`config.mk`:
```
export PLATFORM = asap7
export DESIGN_NAME = downsample_frame_ctrl
export DESIGN_NICKNAME = d
export VERILOG_FILES = /design/src/rtl/downsample_frame_ctrl.sv
export SDC_FILE = /design/constraint.sdc
export NUM_CORES = 1
export LEC_CHECK = 0
export BUFFER_PORTS_ARGS = -buffer_cell BUFx2_ASAP7_75t_R
export CAP_MARGIN = 10
export CORE_ASPECT_RATIO = 1.25
export CORE_MARGIN = 1
export CORE_UTILIZATION = 35
export CORNER = BC
export CTS_CLUSTER_SIZE = 30
export DETAILED_ROUTE_END_ITERATION = 8
export SYNTH_ARGS = -nofsm -noshare
export SYNTH_HDL_FRONTEND = slang
export SYNTH_SLANG_ARGS = --single-unit
```
`constraint.sdc`:
```
# times in ps, capacitances in fF
create_clock -name CLK -period 242 [get_ports CLK]
set_input_delay 12.1 -clock CLK [delete_from_list [all_inputs] [get_ports CLK]]
set_output_delay 12.1 -clock CLK [all_outputs]
set_load 0.5 [all_outputs]
```
`src/rtl/downsample_frame_ctrl.sv`:
```
// -----------------------------------------------------------------------------
// downsample_frame_ctrl
//   Frame-level controller for the 2D stream decimator. A frame configuration
//   (width, height, horizontal/vertical log2 step) is captured when a start is
//   accepted. The controller then walks the x/y raster one source transfer at
//   a time. It forwards one pixel out of every (2^xshift x 2^yshift) block and
//   consumes the rest without waiting on the sink. It also marks the last kept
//   pixel and reports busy/done plus a wrapping count of completed frames.
//
// Ports
//   CLK             clock, rising edge
//   RESET           asynchronous active-high reset
//   start           start-of-frame request (IDLE only)
//   abort           terminate current frame (RUN only)
//   cfg_width       pixels per line, captured on accepted start
//   cfg_height      lines per frame, captured on accepted start
//   cfg_xshift      log2 horizontal decimation step, captured on accepted start
//   cfg_yshift      log2 vertical decimation step, captured on accepted start
//   data_in_valid   source pixel valid
//   data_in_data    source pixel
//   data_in_ready   controller accepts source pixel
//   data_out_valid  kept pixel valid to sink
//   data_out_data   kept pixel (pass-through of data_in_data)
//   data_out_last   last kept pixel of the frame
//   data_out_ready  sink ready
//   busy            high while in RUN or DONE
//   done            one-cycle pulse on normal frame completion
//   frame_count     completed frames, wraps
// -----------------------------------------------------------------------------
module downsample_frame_ctrl #(
    parameter int DATA_WIDTH  = 16,
    parameter int DIM_WIDTH   = 5,
    parameter int SHIFT_WIDTH = 2,
    parameter int FCNT_WIDTH  = 8
) (
    input  logic                   CLK,
    input  logic                   RESET,
    input  logic                   start,
    input  logic                   abort,
    input  logic [DIM_WIDTH-1:0]   cfg_width,
    input  logic [DIM_WIDTH-1:0]   cfg_height,
    input  logic [SHIFT_WIDTH-1:0] cfg_xshift,
    input  logic [SHIFT_WIDTH-1:0] cfg_yshift,
    input  logic                   data_in_valid,
    input  logic [DATA_WIDTH-1:0]  data_in_data,
    output logic                   data_in_ready,
    output logic                   data_out_valid,
    output logic [DATA_WIDTH-1:0]  data_out_data,
    output logic                   data_out_last,
    input  logic                   data_out_ready,
    output logic                   busy,
    output logic                   done,
    output logic [FCNT_WIDTH-1:0]  frame_count
);

    typedef enum logic [1:0] {
        ST_IDLE = 2'd0,
        ST_RUN  = 2'd1,
        ST_DONE = 2'd2
    } state_t;

    localparam logic [DIM_WIDTH-1:0]  DIM_ZERO  = {DIM_WIDTH{1'b0}};
    localparam logic [DIM_WIDTH-1:0]  DIM_ONE   = {{(DIM_WIDTH-1){1'b0}}, 1'b1};
    localparam logic [FCNT_WIDTH-1:0] FCNT_ONE  = {{(FCNT_WIDTH-1){1'b0}}, 1'b1};
    localparam logic [FCNT_WIDTH-1:0] FCNT_ZERO = {FCNT_WIDTH{1'b0}};

    // Mask of the low position bits that must be zero for a kept pixel.
    function automatic logic [DIM_WIDTH-1:0] step_mask(input logic [SHIFT_WIDTH-1:0] shift);
        step_mask = ~({DIM_WIDTH{1'b1}} << shift);
    endfunction

    state_t                 state_r;
    logic [DIM_WIDTH-1:0]   x_r;
    logic [DIM_WIDTH-1:0]   y_r;
    logic [DIM_WIDTH-1:0]   xend_r;      // width-1 of the latched frame
    logic [DIM_WIDTH-1:0]   yend_r;      // height-1 of the latched frame
    logic [DIM_WIDTH-1:0]   xmask_r;
    logic [DIM_WIDTH-1:0]   ymask_r;
    logic [DIM_WIDTH-1:0]   last_kx_r;   // x of the last kept column
    logic [DIM_WIDTH-1:0]   last_ky_r;   // y of the last kept row
    logic                   busy_r;
    logic                   done_r;
    logic [FCNT_WIDTH-1:0]  frame_count_r;

    logic run_s;
    logic keep_s;
    logic in_ready_s;
    logic out_valid_s;
    logic xfer_s;
    logic at_end_s;

    // Handshake decode; abort blocks any transfer in the cycle it is seen.
    always_comb begin
        run_s       = (state_r == ST_RUN);
        keep_s      = run_s
                    & ((x_r & xmask_r) == DIM_ZERO)
                    & ((y_r & ymask_r) == DIM_ZERO);
        in_ready_s  = run_s & ~abort & (data_out_ready | ~keep_s);
        out_valid_s = run_s & ~abort & keep_s & data_in_valid;
        xfer_s      = data_in_valid & in_ready_s;
        at_end_s    = (x_r == xend_r) & (y_r == yend_r);
    end

    // Output drive; handshake outputs are combinational so no latency is added.
    always_comb begin
        data_in_ready  = in_ready_s;
        data_out_valid = out_valid_s;
        data_out_data  = data_in_data;
        data_out_last  = out_valid_s & (x_r == last_kx_r) & (y_r == last_ky_r);
        busy           = busy_r;
        done           = done_r;
        frame_count    = frame_count_r;
    end

    // Frame FSM, raster position, captured configuration and status registers.
    always_ff @(posedge CLK or posedge RESET) begin
        if (RESET) begin
            state_r       <= ST_IDLE;
            x_r           <= DIM_ZERO;
            y_r           <= DIM_ZERO;
            xend_r        <= DIM_ZERO;
            yend_r        <= DIM_ZERO;
            xmask_r       <= DIM_ZERO;
            ymask_r       <= DIM_ZERO;
            last_kx_r     <= DIM_ZERO;
            last_ky_r     <= DIM_ZERO;
            busy_r        <= 1'b0;
            done_r        <= 1'b0;
            frame_count_r <= FCNT_ZERO;
        end else begin
            case (state_r)
                ST_IDLE: begin
                    done_r <= 1'b0;
                    if (start) begin
                        x_r       <= DIM_ZERO;
                        y_r       <= DIM_ZERO;
                        xend_r    <= cfg_width - DIM_ONE;
                        yend_r    <= cfg_height - DIM_ONE;
                        xmask_r   <= step_mask(cfg_xshift);
                        ymask_r   <= step_mask(cfg_yshift);
                        last_kx_r <= (cfg_width - DIM_ONE) & ~step_mask(cfg_xshift);
                        last_ky_r <= (cfg_height - DIM_ONE) & ~step_mask(cfg_yshift);
                        busy_r    <= 1'b1;
                        // An empty raster completes at once without transfers.
                        if ((cfg_width == DIM_ZERO) || (cfg_height == DIM_ZERO)) begin
                            state_r       <= ST_DONE;
                            done_r        <= 1'b1;
                            frame_count_r <= frame_count_r + FCNT_ONE;
                        end else begin
                            state_r <= ST_RUN;
                        end
                    end else begin
                        busy_r <= 1'b0;
                    end
                end
                ST_RUN: begin
                    if (abort) begin
                        state_r <= ST_IDLE;
                        x_r     <= DIM_ZERO;
                        y_r     <= DIM_ZERO;
                        busy_r  <= 1'b0;
                    end else if (xfer_s) begin
                        if (at_end_s) begin
                            state_r       <= ST_DONE;
                            x_r           <= DIM_ZERO;
                            y_r           <= DIM_ZERO;
                            done_r        <= 1'b1;
                            frame_count_r <= frame_count_r + FCNT_ONE;
                        end else if (x_r == xend_r) begin
                            x_r <= DIM_ZERO;
                            y_r <= y_r + DIM_ONE;
                        end else begin
                            x_r <= x_r + DIM_ONE;
                        end
                    end else begin
                        x_r <= x_r;
                    end
                end
                ST_DONE: begin
                    state_r <= ST_IDLE;
                    done_r  <= 1'b0;
                    busy_r  <= 1'b0;
                end
                default: begin
                    state_r <= ST_IDLE;
                    x_r     <= DIM_ZERO;
                    y_r     <= DIM_ZERO;
                    done_r  <= 1'b0;
                    busy_r  <= 1'b0;
                end
            endcase
        end
    end

endmodule

```
==> flow_metrics.tcl, run 1 <==
set metrics [dict create \
    critical-path-max-stage-delay_ps 60 \
    synth-xor-area-share_pct 10.90 \
    grt_pass1_vias 2552 \
    placed_area_sq_um 44.35 \
    ant_nets 0 \
    syn2layout_area_growth_pct 21.53 \
    pwr-share-comb_pct 50.0 \
    nets 394 \
    portBuffers 32 \
    synth_flop_cell "DFFASRHQNx1" \
    synth_compound_area_share_pct 18.87 \
    synth_fa_ha_area_share_pct 0 \
    async_reset_ff_share_pct 100.0 \
    cts_tree "done" \
    grt_max_degree 45 \
    synthCells 265 \
    die_x_um 11.42 \
    drt_iter0_markers 67 \
    finalClockSkew_ps 3.305 \
    syn-cell-area_sq_um 38.80 \
    crit_chain "OAI22x1 > OR5x1 > INVx1 > AND2x2 > AND3x1 > BUFx2" \
    setup_ws_ps 8.477 \
    synth_top_area_share_pct 42.99 \
    fin_area_sq_um 47.15 \
    critPathTopFamily "simple AND/OR/NAND/NOR gates" \
    grt-ovfl-total 0 \
    clock_sinks 44 \
    worst_slew_pin_slew_ps 112.0 \
    synth-seq-cells 44 \
    vias 2604 \
    hpwlAfterDp_um 555.1 \
    arrival_ps 221 \
    crit_required_ps 230 \
    p_leak_nw 23.72 \
    drv_cap 0 \
    yosys.area_share.simple_pct 18.19 \
    hold_class "in -> reg" \
    cts_root_buf "BUFx4" \
    rows 43 \
    finalSetupTns_ps 0 \
    dr.pass1.iters 4 \
    die_area_sq_um 157.2 \
    ys_top_cells_by_area "DFFASRHQNx1 43%, XNOR2x2 9.1%, OAI21x1 4.2%" \
    end_kind "primary output" \
    hold_viol 0 \
    fillerInstances 564 \
    yosysWarnings 1 \
    setup_viol 0 \
    dp_slack_ps 17.27 \
    status "completed" \
    final.period_utilization_pct 96.50 \
    yosysTopAreaCell "DFFASRHQNx1" \
    core_area_sq_um 108.5 \
    intPower_mw 0.8478 \
    grt_use_total_pct 5.743 \
    cp_slowest_cell "DFFASRHQNx1" \
    ir_drop_mv 6.754 \
    wl_per_cell_um 1.600 \
    viasPerCell 5.852 \
    drive_gt1_share_pct 36.77 \
    synthTopCellsByCount "44 x DFFASRHQNx1, 29 x INVx1, 22 x XNOR2x2, 20 x BUFx2, 17 x AO21x1" \
    die_h_um 13.77 \
    h-tree-depth 2 \
    grt_pass1_wl_um 1179 \
    synth_seq_area_share_pct 42.99 \
    path_clk_slew_ps 19 \
    swShare_pct 37.47 \
    whs_ps 1.693 \
    ys_types 33 \
    drcViolationCount 0 \
    fmax_mhz 4282 \
    num_io_pins 65 \
    cp-start-kind "flip-flop" \
    power_switching_mw 0.5081 \
    fin_crit_ps 233.5 \
    synth.avg_cell_area_sq_um 0.1464 \
    slew_violations 0 \
    gp_congestion 0.5564 \
    cts_buffers 5 \
    critPathKind "reg -> out" \
    totalWireLength_um 712 \
    crit_fanout 6 \
    cts_buffer_depth 2 \
    path_buf_inv 2 \
    clock_power_share_pct 13.1 \
    clock_latency_ps 44 \
    synth.most_common_cell "DFFASRHQNx1" \
    powerDensity_nw_per_um2 28760 \
    rsz0062_at_grt "false" \
    diodes 0 \
    synth_comb_area_leader "compound AO/OA/AOI/OAI gates" \
    max_slew_margin_pct 65.00 \
    post_cts_resized 0 \
    seqPwrFrac_pct 36.9 \
    start_util_pct 35.77 \
]
[cells by family (layout without fill, tap and decap cells)]
| family | after synthesis | count (layout) |
|---|---|---|
| flops | 44 | 44 |
| xor+xnor | 26 | 26 |
| simple gates | 75 | 75 |
| buf+inv | 55 | 106 |
| other cells | 1 | 44 |
| compound gates | 64 | 64 |
[flip-flops by register name, indices dropped and copies added, names as in the netlist, 2 cells and up]
name / cells
xend_r: 5
state_r: 2
last_kx_r: 3
frame_count: 8
y_r: 5
yend_r: 5
last_ky_r: 3
ymask_r: 3
xmask_r: 3
x_r: 5
[area by class of cell]
| class | count | area, sq um | share of cell area [%] |
|---|---|---|---|
| Multi-Input combinational cell | 165 | 18.60 | 39.46 |
| Sequential cell | 44 | 16.68 | 35.37 |
| Timing Repair Buffer | 68 | 5.190 | 11.01 |
| Tap cell | 86 | 2.508 | 5.318 |
| Tie cell | 44 | 1.925 | 4.082 |
| Inverter | 30 | 1.341 | 2.845 |
| Clock buffer | 6 | 0.7436 | 1.577 |
| Clock inverter | 2 | 0.1604 | 0.3401 |
[worst paths after layout]
path | from | to | slack (ps) | cells after the start
setup reg to reg | y_r[2] | frame_count[1] | 16 | 8
hold / removal | cfg_yshift[1] | last_ky_r[1] | 2 | 4
min in group asynchronous | RESET | busy | 7 | 4
setup / recovery | y_r[1] | data_out_last | 8 | 6
hold reg to reg | yend_r[1] | yend_r[1] | 40 | 1
max in group asynchronous | RESET | xend_r[0] | 204 | 4
[tightest hold or removal path, cell delays in order]
cell     delay [ps]
BUFx2            10
BUFx2            13
BUFx2            16
OAI22x1           7
[metal layers]
layer	wire length [um]	global-route usage [%]	vias to the layer above	part of all wire, %
M1	-	-	1010	-
M3	375	12.22	90	53
M2	270	11.86	1447	38
M6	0	0.08000	0	0
M5	29	2.112	4	4.1
M4	37	1.701	53	5.2
M7	0	0	-	0
[stage by stage]
| stage | util (%) | power [mW] | cells |
|---|---|---|---|
| finish | 43.47 | 1.356 | 445 |
| global route | 43.47 | 1.407 | 445 |
| CTS | 43.27 | 1.357 | 443 |
| detailed placement | 40.89 | 1.167 | 412 |
| global placement | 40.89 | 1.163 | 412 |
| floorplan | - | 1.067 | 308 |
[repair_timing]
action | CTS | global route
setup buffers | 0 | 1
hold endpoints to repair | 25 | 1
endpoints found under the setup margin | 0 | 1
hold buffers | 23 | 1
[power by group through the flow]
stage          Combinational [mW]  Clock [mW]  Sequential (mW)
2_1_floorplan               0.582           0            0.486
3_3_place_gp                0.650           0            0.513
3_5_place_dp                0.655           0            0.512
4_1_cts                     0.671       0.181            0.505
5_1_grt                     0.710       0.189            0.507
6_report                    0.678       0.177            0.500
[cell usage in the layout, fill, tap and decap left out, types with 8 or more instances in the layout]
cell type	instances
BUFx3	11
TIEHIx1	44
OA21x2	10
INVx1	29
AND3x1	13
NOR2x1	8
NAND2x1	11
BUFx2	56
AND2x2	9
XNOR2x2	22
AOI21x1	11
DFFASRHQNx1	44
OR3x1	13
OAI21x1	14
AO21x1	17
Note: power is estimated with default switching activity, not from simulation.
==> run 2, diff against run 1 <==
--- a/config.mk
+++ b/config.mk
@@ -8,11 +8,12 @@
 export BUFFER_PORTS_ARGS = -buffer_cell BUFx2_ASAP7_75t_R
 export CAP_MARGIN = 10
 export CORE_ASPECT_RATIO = 1.25
-export CORE_MARGIN = 1
+export CORE_MARGIN = 2.5
 export CORE_UTILIZATION = 35
 export CORNER = BC
 export CTS_CLUSTER_SIZE = 30
 export DETAILED_ROUTE_END_ITERATION = 8
+export SETUP_SLACK_MARGIN = 30.0
 export SYNTH_ARGS = -nofsm -noshare
 export SYNTH_HDL_FRONTEND = slang
 export SYNTH_SLANG_ARGS = --single-unit
==> constraint.sdc (replaced) <==
# times in ps, capacitances in fF
create_clock -name CLK -period 190 [get_ports CLK]
set_input_delay 9.5 -clock CLK [delete_from_list [all_inputs] [get_ports CLK]]
set_output_delay 9.5 -clock CLK [all_outputs]
set_load 0.5 [all_outputs]
==> run 2 against run 1 <==
The flow now finishes with violations (hold timing, setup timing). Critical path depth up 4. Largest cell class unchanged. Global-route usage is 1.4 points lower. Die area is 54% higher. Clock power increased by 40%. Clock skew grew 0.36 ps. Critical path type is now reg -> reg. Critical endpoint is now frame_count[1]. Utilization is 6.3 points higher.
==> flow_metrics.tcl, run 2 (same netlist as run 1, synthesis figures left out) <==
set metrics [dict create \
    setup_viol 24 \
    pwr-share-comb_pct 57.2 \
    critPathKind "reg -> reg" \
    status "finished with violations" \
    drt_iter0_markers 87 \
    path_clk_slew_ps 20 \
    fmax_mhz 4415 \
    dp_cells 448 \
    h-tree-depth 2 \
    grt_pass1_vias 2682 \
    reg2reg_depth 10 \
    nets 442 \
    cp-start-kind "flip-flop" \
    arrival_ps 266 \
    power_switching_mw 0.7241 \
    cts_root_buf "BUFx4" \
    portBuffers 32 \
    core_area_sq_um 105.9 \
    cts_buffers 5 \
    grt_pass1_wl_um 1340 \
    die_area_sq_um 241.8 \
    final.period_utilization_pct 119.2 \
    grtUsagem4_pct 1.710 \
    finalClockSkew_ps 3.663 \
    largest_register_ffs 8 \
    layout_commonest_cell "BUFx3" \
    p_leak_nw 30.20 \
    setup_ws_ps -36.49 \
    grt_use_total_pct 4.306 \
    totalWireLength_um 862 \
    ir_drop_mv 9.535 \
    syn2layout_area_growth_pct 35.85 \
    rows 42 \
    worst_slew_pin_slew_ps 125.7 \
    drv_cap 0 \
    end_kind "flip-flop" \
    dp_slack_ps -22.51 \
    dr.pass1.iters 3 \
    grt_max_degree 45 \
    crit_fanout 8 \
    hold_viol 1 \
    placed_area_sq_um 48.04 \
    fin_util_pct 49.75 \
    slew_violations 0 \
    violations "hold timing, setup timing" \
    drive_gt1_share_pct 45.95 \
    hpwlAfterDp_um 657.1 \
    ant_nets 0 \
    die_x_um 14.42 \
    m3_usage_pct 9.321 \
    drcViolationCount 0 \
    wl_per_cell_um 1.756 \
    cts_buffer_depth 2 \
    die_h_um 16.77 \
    powerDensity_nw_per_um2 38830 \
    diodes 0 \
    start_util_pct 36.62 \
    intPower_mw 1.322 \
    seqPwrFrac_pct 30.7 \
    fin_crit_ps 226.5 \
    crit_required_ps 230 \
    fin_area_sq_um 52.71 \
    grt-busiest-layer "M3" \
    swShare_pct 35.38 \
    whs_ps -0.3202 \
    layout_common_cells "58 x BUFx3, 48 x BUFx2, 44 x DFFASRHQNx1, 44 x TIEHIx1, 27 x INVx1" \
    finalPower_mw 2.046 \
    max_slew_margin_pct 60.71 \
    fin_cells 491 \
    clock_power_share_pct 12.0 \
    clock_latency_ps 44 \
    grt.m2_usage_pct 8.131 \
    viasPerCell 5.786 \
    vias 2841 \
    clock_sinks 44 \
    cts_tree "done" \
    num_io_pins 65 \
    grt-ovfl-total 0 \
    hold_class "in -> async" \
    gp_congestion 0.5423 \
    rsz0062_at_grt "true" \
]
run 2: cell types whose count changed in the layout (fill, tap and decap cells not counted), moves of 5 or more:
cell | before | now
NAND2x1 | 11 | 6
NAND2x2 | 0 | 5
BUFx3 | 11 | 58
BUFx2 | 56 | 48
BUFx6f | 1 | 6
run 2: metrics by stage:
| stage | hold slack, ps | TNS (ps) |
|---|---|---|
| detailed placement | 19.01 | -240.6 |
| finish | -0.3202 | -623.9 |
| global placement | 19.01 | -198.8 |
| CTS | 0.7952 | -632.4 |
| global route | 0.1157 | -764.6 |
| floorplan | 4.391 | -244.0 |
run 2: what timing repair did:
action                     4_1_cts  5_1_grt
cloned                           2        0
resized for setup               10        8
hold buffers                    19        0
hold endpoints to repair        48        0
pin swaps                       11        8
setup endpoints to repair       34       36
setup buffers                    9        5
run 2: worst paths after layout:
check / start / endpoint / slack (ps)
min in group CLK: cfg_width[4] / xend_r[4] / 0.8
worst max register to register: x_r[0] / frame_count[1] / -36
worst min register to register: last_ky_r[2] / last_ky_r[2] / 41
worst min-delay path: RESET / y_r[2] / -0.3
worst max-delay path: x_r[0] / frame_count[1] / -36
max in group asynchronous: RESET / x_r[3] / 152
run 2: metal layers:
layer,wire length (um),vias to the layer above,part of all wire [%]
M3,455,97,53
M5,40,8,4.6
M6,1,0,0.12
M1,-,1107,-
M2,299,1574,35
M7,0,-,0
M4,65,55,7.5
run 2: final cells by class:
type / instances / area (sq um)
fillers: 553 / 53.23
inverters: 30 / 1.371
repair buffers: 116 / 10.21
tie cells: 44 / 1.925
well taps: 84 / 2.449
clock inverters: 1 / 0.1021
flip-flops and latches: 44 / 16.68
clock buffers: 7 / 0.9185
multi-input cells: 165 / 19.06
run 2: worst max-delay path: stages, from the launching register on:
cell         delay (ps)
DFFASRHQNx1          50
BUFx3                18
OAI22x1               7
OR5x1                33
BUFx3                17
OA21x2               18
AOI21x1              22
BUFx3                21
INVx3                 5
AO21x1               15
AND2x4               13
run 2: power by group through the flow:
stage / clock, mW / combinational, mW / sequential, mW
floorplan: 0 / 0.756 / 0.619
global placement: 0 / 1.03 / 0.641
detailed placement: 0 / 1.04 / 0.641
CTS: 0.249 / 1.14 / 0.630
global route: 0.260 / 1.22 / 0.637
finish: 0.247 / 1.17 / 0.629
